[src/rtl/adc_sum_sq_acc_if.sv]
// ADC sample stream in, sum-of-squares results out, for one power-monitor input.
interface adc_sum_sq_acc_if #(
    parameter int unsigned N_PAR  = 4,
    parameter int unsigned DATA_W = 8
);
    logic [N_PAR*DATA_W-1:0] adc_data;
    logic                    adc_valid;
    logic                    sync;
    logic [15:0]             acc_len;
    logic [31:0]             sum_sq;
    logic                    sum_valid;
    logic                    sat;
    logic [31:0]             int_count;

    modport master (
        output adc_data, adc_valid, sync, acc_len,
        input  sum_sq, sum_valid, sat, int_count
    );

    modport slave (
        input  adc_data, adc_valid, sync, acc_len,
        output sum_sq, sum_valid, sat, int_count
    );
endinterface

[src/rtl/adc_sum_sq_acc.sv]
// Squares parallel ADC samples and integrates them over acc_len+1 valid cycles;
// the saturated 32-bit total is held for the software-readable power register.
module adc_sum_sq_acc #(
    parameter int unsigned N_PAR  = 4,
    parameter int unsigned DATA_W = 8,
    parameter int unsigned ACC_W  = 48
) (
    input  logic             user_clk,
    input  logic             user_rst_n,
    adc_sum_sq_acc_if.slave  bus
);
    localparam int unsigned BUS_W  = N_PAR * DATA_W;
    localparam int unsigned SQ_W   = 2 * DATA_W - 1;
    localparam int unsigned TREE_W = SQ_W + $clog2(N_PAR);
    localparam int unsigned LEN_W  = 16;
    localparam int unsigned OUT_W  = 32;

    typedef enum logic [0:0] {ARM, RUN} state_t;

    state_t              state_q, state_d;
    logic [BUS_W-1:0]    data0_q;
    logic                v0_q, s0_q, v1_q, s1_q, v2_q, s2_q;
    logic [SQ_W-1:0]     sq_q [N_PAR];
    logic [SQ_W-1:0]     sq_d [N_PAR];
    logic [TREE_W-1:0]   tree_q, tree_d;
    logic [ACC_W-1:0]    acc_q, acc_d;
    logic [LEN_W-1:0]    n_q, n_d, len_q, len_d;
    logic [OUT_W-1:0]    sum_sq_q, sum_sq_d, cnt_q, cnt_d;
    logic                sat_q, sat_d, sum_valid_q, sum_valid_d;

    // Per-lane signed square; the magnitude always fits in 2*DATA_W-1 bits.
    always_comb begin
        logic signed [DATA_W-1:0]   lane;
        logic signed [2*DATA_W-1:0] prod;
        for (int i = 0; i < N_PAR; i++) begin
            lane    = $signed(data0_q[i*DATA_W +: DATA_W]);
            prod    = (2*DATA_W)'(lane) * (2*DATA_W)'(lane);
            sq_d[i] = SQ_W'(prod);
        end
    end

    always_comb begin
        tree_d = '0;
        for (int i = 0; i < N_PAR; i++) begin
            tree_d = tree_d + TREE_W'(sq_q[i]);
        end
    end

    // Integration control: a sync tag restarts from empty in either state,
    // and its own valid sample is sample 1 of the new integration.
    always_comb begin
        logic [ACC_W-1:0] acc_base, acc_new;
        logic [ACC_W:0]   sum_ext;
        logic [LEN_W-1:0] n_base, len_base;
        logic             active, clip;

        state_d     = state_q;
        acc_d       = acc_q;
        n_d         = n_q;
        len_d       = len_q;
        sum_sq_d    = sum_sq_q;
        sat_d       = sat_q;
        cnt_d       = cnt_q;
        sum_valid_d = 1'b0;

        acc_base = acc_q;
        n_base   = n_q;
        len_base = len_q;
        active   = (state_q == RUN);

        if (s2_q) begin
            state_d  = RUN;
            active   = 1'b1;
            acc_base = '0;
            n_base   = '0;
            len_base = bus.acc_len;
        end

        sum_ext = {1'b0, acc_base} + (ACC_W+1)'(tree_q);
        acc_new = sum_ext[ACC_W] ? '1 : sum_ext[ACC_W-1:0];
        clip    = |acc_new[ACC_W-1:OUT_W];

        if (active) begin
            acc_d = acc_base;
            n_d   = n_base;
            len_d = len_base;
            if (v2_q) begin
                if (n_base == len_base) begin
                    sum_sq_d    = clip ? '1 : acc_new[OUT_W-1:0];
                    sat_d       = clip;
                    sum_valid_d = 1'b1;
                    cnt_d       = cnt_q + OUT_W'(1);
                    acc_d       = '0;
                    n_d         = '0;
                    len_d       = bus.acc_len;
                end else begin
                    acc_d = acc_new;
                    n_d   = n_base + LEN_W'(1);
                end
            end
        end
    end

    always_ff @(posedge user_clk or negedge user_rst_n) begin
        if (!user_rst_n) begin
            state_q     <= ARM;
            data0_q     <= '0;
            v0_q        <= 1'b0;
            s0_q        <= 1'b0;
            v1_q        <= 1'b0;
            s1_q        <= 1'b0;
            v2_q        <= 1'b0;
            s2_q        <= 1'b0;
            for (int i = 0; i < N_PAR; i++) sq_q[i] <= '0;
            tree_q      <= '0;
            acc_q       <= '0;
            n_q         <= '0;
            len_q       <= '0;
            sum_sq_q    <= '0;
            sat_q       <= 1'b0;
            cnt_q       <= '0;
            sum_valid_q <= 1'b0;
        end else begin
            state_q     <= state_d;
            data0_q     <= bus.adc_data;
            v0_q        <= bus.adc_valid;
            s0_q        <= bus.sync;
            sq_q        <= sq_d;
            v1_q        <= v0_q;
            s1_q        <= s0_q;
            tree_q      <= tree_d;
            v2_q        <= v1_q;
            s2_q        <= s1_q;
            acc_q       <= acc_d;
            n_q         <= n_d;
            len_q       <= len_d;
            sum_sq_q    <= sum_sq_d;
            sat_q       <= sat_d;
            cnt_q       <= cnt_d;
            sum_valid_q <= sum_valid_d;
        end
    end

    assign bus.sum_sq    = sum_sq_q;
    assign bus.sum_valid = sum_valid_q;
    assign bus.sat       = sat_q;
    assign bus.int_count = cnt_q;

endmodule

[src/flat_wrapper.sv]
// flat-port wrapper written by rule: the top's interface ports become plain ports
module adc_sum_sq_acc_flat 
#(
    parameter int unsigned N_PAR  = 4,
    parameter int unsigned DATA_W = 8,
    parameter int unsigned ACC_W  = 48
)
  (user_clk, user_rst_n, bus_adc_data, bus_adc_valid, bus_sync, bus_acc_len, bus_sum_sq, bus_sum_valid, bus_sat, bus_int_count);
  adc_sum_sq_acc_if #(.N_PAR(N_PAR), .DATA_W(DATA_W)) bus_i ();
  input  logic user_clk;
  input  logic user_rst_n;
  input wire logic [$bits(bus_i.adc_data)-1:0] bus_adc_data;
  input wire logic [$bits(bus_i.adc_valid)-1:0] bus_adc_valid;
  input wire logic [$bits(bus_i.sync)-1:0] bus_sync;
  input wire logic [$bits(bus_i.acc_len)-1:0] bus_acc_len;
  output wire logic [$bits(bus_i.sum_sq)-1:0] bus_sum_sq;
  output wire logic [$bits(bus_i.sum_valid)-1:0] bus_sum_valid;
  output wire logic [$bits(bus_i.sat)-1:0] bus_sat;
  output wire logic [$bits(bus_i.int_count)-1:0] bus_int_count;
  assign bus_i.adc_data = bus_adc_data;
  assign bus_i.adc_valid = bus_adc_valid;
  assign bus_i.sync = bus_sync;
  assign bus_i.acc_len = bus_acc_len;
  assign bus_sum_sq = bus_i.sum_sq;
  assign bus_sum_valid = bus_i.sum_valid;
  assign bus_sat = bus_i.sat;
  assign bus_int_count = bus_i.int_count;
  adc_sum_sq_acc #(.N_PAR(N_PAR), .DATA_W(DATA_W), .ACC_W(ACC_W)) u_core (.user_clk(user_clk), .user_rst_n(user_rst_n), .bus(bus_i));
endmodule
[config.mk]
export PLATFORM = asap7
export DESIGN_NAME = adc_sum_sq_acc_flat
export DESIGN_NICKNAME = d
export VERILOG_FILES = /design/src/rtl/adc_sum_sq_acc_if.sv /design/src/rtl/adc_sum_sq_acc.sv /design/src/flat_wrapper.sv
export SDC_FILE = /design/constraint.sdc
export NUM_CORES = 1
export LEC_CHECK = 0
export BUFFER_PORTS_ARGS = -buffer_cell BUFx2_ASAP7_75t_R
export CAP_MARGIN = 25
export CELL_PAD_IN_SITES_DETAIL_PLACEMENT = 1
export CELL_PAD_IN_SITES_GLOBAL_PLACEMENT = 2
export CORE_ASPECT_RATIO = 0.6
export CORE_MARGIN = 2
export CORE_UTILIZATION = 46
export CORNER = WC
export DETAILED_ROUTE_END_ITERATION = 16
export GPL_TIMING_DRIVEN = 1
export PLACE_DENSITY = 0.95
export SKIP_CTS_REPAIR_TIMING = 1
export SLEW_MARGIN = 20
export SYNTH_ARGS = -nofsm -noshare
export SYNTH_HDL_FRONTEND = slang
export SYNTH_SLANG_ARGS = --single-unit
[constraint.sdc]
# times in ps, capacitances in fF
create_clock -name user_clk -period 2670 [get_ports user_clk]
set_input_delay 133.5 -clock user_clk [delete_from_list [all_inputs] [get_ports user_clk]]
set_output_delay 133.5 -clock user_clk [all_outputs]
set_load 1 [all_outputs]
==> results of run 1 <==
worst min path at each step:
stage,end
after floorplan,u_core.s1_q
after global placement,u_core.s1_q
after detailed placement,u_core.v1_q
after CTS,u_core.data0_q[22]
after global routing,u_core.data0_q[9]
final,u_core.data0_q[21]
logic make-up after synthesis:
family                     count (synthesis)  synth area share, %
and+or+nand+nor                          647                 18.5
AOI/OAI and AO/OA                        467                 17.0
DFF                                      258                 31.0
adders and majority gates                219                 11.8
buffers and inverters                    553                 9.26
other                                      2               0.0277
xor gates and xnor gates                 243                 12.4
cells in the final DEF, fill, tap and decap left out, drive strengths merged, types with 2 or more instances in the layout:
| master | count |
|---|---|
| INV | 390 |
| TIEHI | 259 |
| DFFASRHQN | 258 |
| BUF | 185 |
| XNOR2 | 167 |
| OR3 | 137 |
| NOR2 | 133 |
| AO21 | 132 |
| FA | 116 |
| OR2 | 104 |
| MAJ | 103 |
| OA21 | 101 |
| AND2 | 80 |
| XOR2 | 76 |
| NAND2 | 68 |
| OR4 | 52 |
| AO32 | 52 |
| AND3 | 35 |
| OAI21 | 31 |
| OA22 | 29 |
| OR5 | 27 |
| OA211 | 21 |
| AO221 | 21 |
| OAI22 | 15 |
| AO22 | 15 |
| AOI21 | 12 |
| AOI211 | 9 |
| OA33 | 8 |
| AND4 | 7 |
| OA31 | 5 |
| AO211 | 3 |
| AO222 | 3 |
| AOI221 | 3 |
| AOI22 | 3 |
| NOR3 | 2 |
worst register-to-register path: stages, from the launching register on:
cell and delay (ps):
DFFASRHQNx1 115, INVx3 80, BUFx2 115, OR3x1 79
AO22x1 47, AO221x1 67, AO221x1 72, AO21x1 53
AOI21x1 108, BUFx2 137, OR4x1 54, BUFx2 85
OR2x2 72, OA31x2 42
registers in the layout, summed over array words and instances (netlist names):
name,cells
u_core.bus.int_count,32
u_core.sq_q,56
u_core.v2_q,1
u_core.tree_q,17
u_core.s0_q,1
u_core.state_q,1
u_core.v1_q,1
u_core.n_q,16
u_core.len_q,16
u_core.v0_q,1
u_core.acc_q,48
u_core.s1_q,1
u_core.bus.sum_sq,32
u_core.bus.sum_valid,1
u_core.bus.sat,1
u_core.s2_q,1
u_core.data0_q,32
report_power, final:
part	total [mW]	switching (mW)	internal, mW	leakage (nW)
registers	0.114	0.0205	0.0934	579
logic	0.384	0.164	0.217	2650
clock network	0.0698	0.0337	0.0360	133
final cells by class:
class,instances,share of cell area (%)
multi-input cells,1576,55.6
flip-flops and latches,258,28.9
inverters,383,4.96
repair buffers,165,3.71
tie cells,260,3.36
clock buffers,20,1.66
well taps,186,1.60
clock inverters,7,0.202
per-layer routing:
metal	up-vias	track usage [%]	wire length, µm
M6	0	0	1
M7	-	0	0
M1	7912	-	-
M3	1503	16.8	3210
M4	128	3.48	1040
M5	4	1.26	163
M2	13100	25.3	3070
through the flow:
step / power [mW] / instance area (µm²)
global route: 0.589 / 339
detailed placement: 0.493 / 330
CTS: 0.564 / 337
floorplan: 0.454 / 327
global placement: 0.484 / 330
finish: 0.568 / 339
==> run metrics, run 1 <==
status finished clean; register area share after synthesis 31.0%; Fin. Hold Viols 0; hold slack 8.54 ps; CTS buffer count 17; Crit Path Class flop to flop; WL/cell 2.62 µm; synth warn 1; pre-CTS setup slack 1533 ps; slowest cell on the critical path BUFx2; ys flop type DFFASRHQNx1; Tot GR Track Use 9.51%; CTS tree done; final wirelength 7.48 mm; worst r2r src u_core.s2_q; synthesized area 316 µm²; Crit path arrival time 1250 ps; RSZ-0062 raised after global routing false; FMAX 864 MHz; WHS Path Cells 1; worst setup margin 1513 ps; global-route wire length before repair 11.4 mm; Layout Nets 2829; Clock transition at path regs 24 ps; r2r setup slk 1513 ps; core area 674 µm²; worst hold path class primary input to flop; IO Count 118; FF+latch area 97.8 µm²; Tightest Pin Transition 235 ps; Initial DRC Count 711; headroom to the max-slew limit 26.7%; largest net degree at the start of global routing 68; leakage power 3360 nW; fill count 4505; row count 74; Synth top cells by count INVx1, DFFASRHQNx1, BUFx2, XNOR2x2, OR3x1; Worst setup EP type flop; FF+latch count, synth 258; Worst-Skew Late Latency 125 ps; end of the critical path u_core.bus.sum_sq[21]; Max VDD drop 1470 µV; vias in the first global route 20400; Worst Path Max Fanout 38; R2R depth 13; I/O Buffers 117; highest cell delay on the worst timing path 135 ps; deepest clock path buffer count 3; Mapped Cells 2389; Die Wd 37.8 µm; Setup crit start kind flop; TNS Setup 0 ps; Diodes inserted 0; DRC viols 0; crit share post-route 43.3%; H-Tree Depth 1; CP Data Required Time 2762 ps; number of vias per cell 7.94; hold path startpoint bus_adc_data[21]; Mapped Avg Cell Area 0.132 µm²; Final min period 1157 ps; CTS Root Cell BUFx8; RePlAce Congestion 0.613; RR Endpoint u_core.bus.sum_sq[21]; Initial Util 46.8%; Synth area leader DFFASRHQNx1; Final Skew 12.7 ps; post-route ant nets 0; count leader, synth INVx1; endpoints failing setup 0; Cells after DPL 2806; Final Util 50.2%; top post-synthesis cells by area DFFASRHQNx1, XNOR2x2, FAx1; drt first pass iters 4; sinks on the clock net 258; critical path startpoint u_core.s2_q; share of layout cells above drive strength 1 33.6%; critical path's top delay family buffers and inverters; most frequent cell on the critical path BUFx2; Area growth syn-to-layout 7.34%; fin. max-slew vios 0; MaxCap Viol Count 0; HPWL after DPL 5.83 mm; area of the multi-input gates 188 µm²; asr flop ratio synth 100%; Die Height 24.3 µm; Yosys top cell area share 31.0%; DR vias 22700; global route total overflow 0; PwrDens 1680 nW/µm²; synth unique cells 46; Final Non-Filler Cells 2855; Critical Path Stages 13; CP bufs+invs 4; die area 918 µm²; cell-by-cell trace of the critical path INVx3 > BUFx2 > OR3x1 > AO22x1 > AO221x1 > AO221x1 > AO21x1 > AOI21x1 > BUFx2 > OR4x1 > BUFx2 > OR2x2 > OA31x2
(Power assumes the default switching activity.)
==> run 2: changes to the inputs <==
--- a/config.mk
+++ b/config.mk
@@ -11,11 +11,11 @@
 export CELL_PAD_IN_SITES_GLOBAL_PLACEMENT = 2
 export CORE_ASPECT_RATIO = 0.6
 export CORE_MARGIN = 2
-export CORE_UTILIZATION = 46
+export CORE_UTILIZATION = 42
 export CORNER = WC
 export DETAILED_ROUTE_END_ITERATION = 16
 export GPL_TIMING_DRIVEN = 1
-export PLACE_DENSITY = 0.95
+export PLACE_DENSITY = 0.91
 export SKIP_CTS_REPAIR_TIMING = 1
 export SLEW_MARGIN = 20
 export SYNTH_ARGS = -nofsm -noshare
==> constraint.sdc (replaced) <==
# times in ps, capacitances in fF
create_clock -name user_clk -period 1110 [get_ports user_clk]
set_input_delay 55.5 -clock user_clk [delete_from_list [all_inputs] [get_ports user_clk]]
set_output_delay 55.5 -clock user_clk [all_outputs]
set_load 1 [all_outputs]
==> run 2 against run 1 <==
  * Sequential power grew 140%
  * Via count grew 3.1%
  * Core utilization is 3.0 points lower
  * Critical path type unchanged
  * Critical endpoint is now u_core.tree_q[15]
  * Largest cell class unchanged
  * Largest power group unchanged
==> run metrics, run 2 (synthesis results as in run 1) <==
headroom to the max-slew limit 26.6% (-0.12 points); Top reg by flops u_core.sq_q; global-route wire length before repair 11.6 mm (+1.1%); share of layout cells above drive strength 1 37.7% (+4.0 points); WL/cell 2.54 µm (-3.1%); Die Wd 39.4 µm (+4.2%); Diodes inserted 0 (unchanged); status finished clean; fin area 351 µm² (+3.8%); cell-by-cell trace of the critical path OR3x1 > AO221x1 > AO221x1 > AND4x1 > MAJx2 > MAJx2 > MAJx2 > MAJx2 > XNOR2x2 > FAx1 > AND2x2 > OR4x1 > NAND3x1 > MAJx2 > MAJx2 > XNOR2x2 > XNOR2x2; I/O Buffers 117 (unchanged); Clock transition at path regs 23 ps (about the same); worst setup margin 32.0 ps (-1481 ps); total power draw 1.37 mW (+140%); Largest register FFs 56 (unchanged); placed instance area 333 µm² (+0.72%); Worst Path Max Fanout 5 (-87%); vias in the first global route 20600 (+1.3%); DR WL M4 958 µm (-7.6%); Area growth syn-to-layout 11.4%; leakage power 3530 nW (+4.9%); fin. max-slew vios 0 (unchanged); largest registers u_core.sq_q x56, u_core.acc_q x48; sinks on the clock net 258 (unchanged); critical path's top delay family adder cells; Tightest Pin Transition 235 ps (+0.375 ps); Internal 838 µW (+140%); number of vias per cell 7.69 (-3.1%); CTS buffer count 16 (-1); FMAX 928 MHz (+7.4%); worst hold path class primary input to async pin; most frequent cell on the critical path MAJx2; highest cell delay on the worst timing path 166 ps (+31 ps); pre-CTS setup slack 36.1 ps (-1497 ps); M3 wire length 3.34 mm (+4.0%); global route total overflow 0 (unchanged); post-route ant nets 0 (unchanged); Layout Nets 3001 (+6.1%); crit share post-route 97.1% (+54 points); endpoints failing setup 0 (unchanged); clock power share 12.1% (-0.2 points); Seq pwr share 19.9% (-0.2 points); drt first pass iters 4 (unchanged); worst r2r src u_core.sq_q[47]; WL M2 3.27 mm (+6.7%); DRC viols 0 (unchanged); Worst-Skew Late Latency 129 ps (+4 ps); TNS Setup 0 ps (unchanged); Crit Path Class flop to flop; switching part of the total 38.4% (about the same); die area 994 µm² (+8.2%); leading cell types in the layout, fill and taps excluded INVx1, BUFx2, TIEHIx1; Max VDD drop 3640 µV (+150%); Psw 524 µW (+140%); DR vias 23400 (+3.1%); RSZ-0062 raised after global routing false; row count 78 (+5.4%); deepest clock path buffer count 3 (unchanged); H-Tree Depth 1 (unchanged); Initial Util 42.4% (-4.4 points); critical path startpoint u_core.sq_q[47]; RePlAce Congestion 0.596 (-2.8%); Final min period 1078 ps (-79.3 ps); Gate power share 67.9% (+0.3 points); Fin. Hold Viols 0 (unchanged); CTS tree done; core area 744 µm² (+10%); MaxCap Viol Count 0 (unchanged); largest net degree at the start of global routing 74 (+8.8%); commonest non-fill, non-tap cell in the layout INVx1; HPWL after DPL 5.89 mm (+1.1%); Final Skew 13.9 ps (+1.13 ps); Initial DRC Count 583 (-18%); Crit path arrival time 1168 ps (-81 ps); CTS Root Cell BUFx8; Worst setup EP type flop; PwrDens 3880 nW/µm² (+130%); IO Count 118 (unchanged); CP Data Required Time 1200 ps (-1562 ps); CP bufs+invs 0 (-4); slowest cell on the critical path FAx1; Tot GR Track Use 8.80% (-0.71 points); final wirelength 7.71 mm (+3.1%); Setup crit start kind flop; Die Height 25.2 µm (+3.9%)
==> run 2: worst paths after layout <==
kind                                        end  slack (ps)  cells after the start
min reg2reg                         u_core.s1_q          64                      1
min                        u_core.bus.sum_sq[5]           9                      3
max reg2reg                   u_core.tree_q[15]          32                     17
min in group user_clk        u_core.data0_q[24]          10                      4
max in group asynchronous       u_core.sq_q[40]        1007                      3
max                           u_core.tree_q[15]          32                     17
==> run 2: area by class of cell <==
cell class,count,area (µm²)
fillers,4900,392
tie cells,260,11.4
multi-input cells,1576,188
repair buffers,338,25.2
inverters,383,16.8
clock inverters,4,0.408
clock buffers,22,5.74
flip-flops and latches,258,97.8
well taps,196,5.72
==> run 2: tightest hold or removal path, cell delays in order <==
cell and delay [ps]:
BUFx2 20, BUFx8 36, BUFx6f 66
==> run 2: routing by layer <==
layer  track usage (%)  vias to the layer above  share of wire, %
M1                   -                     8259                 -
M2                24.0                    13500                42
M3                15.4                     1479                43
M4                2.90                      116                12
M5               0.981                        0               1.8
M6                   0                        0                 0
M7                   0                        -                 0
==> run 2: power by group through the flow <==
| stage | registers [mW] | clock network (mW) | logic [mW] |
|---|---|---|---|
| floorplan | 0.258 | 0 | 0.830 |
| global placement | 0.274 | 0 | 0.902 |
| detailed placement | 0.275 | 0 | 0.910 |
| CTS | 0.272 | 0.168 | 0.916 |
| global route | 0.275 | 0.176 | 0.969 |
| finish | 0.272 | 0.166 | 0.928 |
==> run 2: through the flow <==
| stage | hold WS (ps) | instances | util, % |
|---|---|---|---|
| 6_report | 8.88 | 3037 | 47.3 |
| 5_1_grt | 2.74 | 3037 | 47.3 |
| 4_1_cts | -79.6 | 2868 | 45.6 |
| 3_5_place_dp | 62.4 | 2842 | 44.8 |
| 3_3_place_gp | 62.2 | 2842 | 44.8 |
| 2_1_floorplan | 27.3 | 2647 | - |
==> run 3: changes to the inputs <==
--- a/config.mk
+++ b/config.mk
@@ -5,17 +5,17 @@
 export SDC_FILE = /design/constraint.sdc
 export NUM_CORES = 1
 export LEC_CHECK = 0
-export BUFFER_PORTS_ARGS = -buffer_cell BUFx2_ASAP7_75t_R
 export CAP_MARGIN = 25
 export CELL_PAD_IN_SITES_DETAIL_PLACEMENT = 1
 export CELL_PAD_IN_SITES_GLOBAL_PLACEMENT = 2
 export CORE_ASPECT_RATIO = 0.6
 export CORE_MARGIN = 2
-export CORE_UTILIZATION = 42
+export CORE_UTILIZATION = 27
 export CORNER = WC
 export DETAILED_ROUTE_END_ITERATION = 16
+export DONT_BUFFER_PORTS = 1
 export GPL_TIMING_DRIVEN = 1
-export PLACE_DENSITY = 0.91
+export PLACE_DENSITY = 0.66
 export SKIP_CTS_REPAIR_TIMING = 1
 export SLEW_MARGIN = 20
 export SYNTH_ARGS = -nofsm -noshare
==> run 3 against run 2 <==
  * Core utilization fell by 17 points
  * Combinational power fell by 2%
  * Setup slack improved by 16 ps
  * Worst hold slack got worse by 2.7 ps
  * Power rose by 4.2%
  * Critical path depth did not move
  * Final area fell by 0.14%
  * Wire length rose by 7.1%
  * Via count fell by 2.6%
  * Largest cell class unchanged
==> run metrics, run 3 (synthesis results as in run 1) <==
Top reg by flops u_core.sq_q; RePlAce Congestion 0.566 (-5.0%); I/O Buffers 0 (-100%); CTS buffer count 19 (+3); fin area 351 µm² (-0.14%); Worst-Skew Late Latency 113 ps (-16 ps); status finished clean; RR Endpoint u_core.tree_q[15]; CTS Root Cell BUFx16f; Area growth syn-to-layout 11.2%; Layout Nets 2911 (-3.0%); HPWL after DPL 6.22 mm (+5.6%); leakage power 3480 nW (-1.3%); WL/cell 2.75 µm (+8.5%); IO Count 118 (unchanged); hold worst-path end u_core.len_q[13]; endpoints failing setup 0 (unchanged); MaxCap Viol Count 0 (unchanged); worst hold path class primary input to flop; placed instance area 326 µm² (-1.9%); DR WL M4 582 µm (-39%); FMAX 941 MHz (+1.5%); crit share post-route 95.7% (-1.4 points); fin. max-slew vios 0 (unchanged); DR vias 22700 (-2.6%); leading cell types in the layout, fill and taps excluded INVx1, TIEHIx1, DFFASRHQNx1; RSZ-0062 raised after global routing false; TNS Setup 0 ps (unchanged); Clock transition at path regs 21 ps (-2 ps); Diodes inserted 0 (unchanged); Worst Path Max Fanout 5 (unchanged); Tightest Pin Transition 231 ps (-3.82 ps); global route total overflow 0 (unchanged); worst r2r src u_core.sq_q[47]; CTS tree done; global-route wire length before repair 11.9 mm (+3.0%); Tot GR Track Use 6.34% (-2.5 points); share of layout cells above drive strength 1 35.7% (-1.9 points); FF+latch area 97.8 µm² (unchanged); sinks on the clock net 258 (unchanged); Final Skew 12.1 ps (-1.75 ps); WHS Path Cells 3; DRC viols 0 (unchanged); core area 1150 µm² (+55%); R2R depth 17 (unchanged); row count 97 (+24%); total power draw 1.42 mW (+4.2%); hold path startpoint bus_acc_len[13]; die area 1470 µm² (+48%); Final min period 1062 ps (-15.5 ps); Setup crit start kind flop; vias in the first global route 19900 (-3.4%); headroom to the max-slew limit 27.8% (+1.2 points); Fin. Hold Viols 0 (unchanged); r2r setup slk 48 ps (+16 ps); post-route ant nets 0 (unchanged); number of vias per cell 7.59 (-1.4%); area of the multi-input gates 188 µm² (unchanged); deepest clock path buffer count 3 (unchanged); commonest non-fill, non-tap cell in the layout INVx1; largest net degree at the start of global routing 65 (-12%); largest registers u_core.sq_q x56, u_core.acc_q x48; WL M2 3.72 mm (+14%); Max VDD drop 4450 µV (+22%); fill count 6128 (+25%); Die Height 30.5 µm (+21%); Largest register FFs 56 (unchanged); H-Tree Depth 1 (unchanged); Initial Util 27.3% (-15 points); Initial DRC Count 626 (+7.4%); Crit path arrival time 1140 ps (-28 ps); final wirelength 8.26 mm (+7.1%); drt first pass iters 4 (unchanged); CP Data Required Time 1188 ps (-13 ps); Crit Path Class flop to flop; PwrDens 4050 nW/µm² (+4.3%); M3 wire length 3.71 mm (+11%); Die Wd 48.1 µm (+22%); Worst setup EP type flop
[run 3: cell count changes in the layout (fill, tap and decap cells not counted), sizes merged]
cell | before | now
BUF | 360 | 272
CKINVDC | 0 | 2
[run 3: worst max path at each step]
stage / to / from / cells past startpoint
6_report: u_core.tree_q[15] / u_core.sq_q[47] / 17
5_1_grt: u_core.tree_q[15] / u_core.sq_q[47] / 17
4_1_cts: u_core.tree_q[16] / u_core.sq_q[47] / 17
3_5_place_dp: u_core.tree_q[16] / u_core.sq_q[47] / 17
3_3_place_gp: u_core.tree_q[16] / u_core.sq_q[47] / 17
2_1_floorplan: u_core.bus.sum_sq[20] / u_core.s2_q / 22
[run 3: per-layer routing]
layer | vias to the layer above | share of wire (%) | global-route usage, %
M1 | 8087 | - | -
M2 | 13400 | 45 | 17.1
M3 | 1063 | 45 | 11.1
M4 | 158 | 7.0 | 1.37
M5 | 2 | 3.0 | 1.62
M6 | 0 | 0 | 0
M7 | - | 0 | 0
[run 3: per-stage QoR]
stage          instances  worst slack [ps]  utilization, %  hold slack (ps)
6_report            2998              47.5            30.4             6.15
5_1_grt             2998              5.65            30.4            0.821
4_1_cts             2810              27.2            29.2            -96.3
3_5_place_dp        2777              29.7            28.3             36.7
3_3_place_gp        2777              40.0            28.3             36.7
2_1_floorplan       2647              2.52               -             27.3
[run 3: final cells by class]
cell class,instances,area share [%]
inverters,383,4.79
well taps,243,2.02
flip-flops and latches,258,27.9
multi-input cells,1576,53.7
tie cells,260,3.24
clock inverters,6,0.316
repair buffers,245,5.46
clock buffers,27,2.63
[run 3: worst max-delay path: stages, from the launching register on]
cell	delay (ps)
DFFASRHQNx1	111
FAx1	47
INVx1	30
MAJx2	48
OA221x2	55
OR2x2	43
XNOR2x2	48
FAx1	156
OR2x2	69
MAJx2	46
AO21x1	34
OA211x2	61
OR4x1	65
NAND3x1	37
MAJx2	43
MAJx2	36
XNOR2x2	54
XNOR2x2	43
[run 3: where the power goes]
part	leakage (nW)	internal, mW	switching, mW
Sequential	579	0.225	0.0462
Combinational	2690	0.527	0.382
Clock	216	0.148	0.0894
Total	3480	0.900	0.518
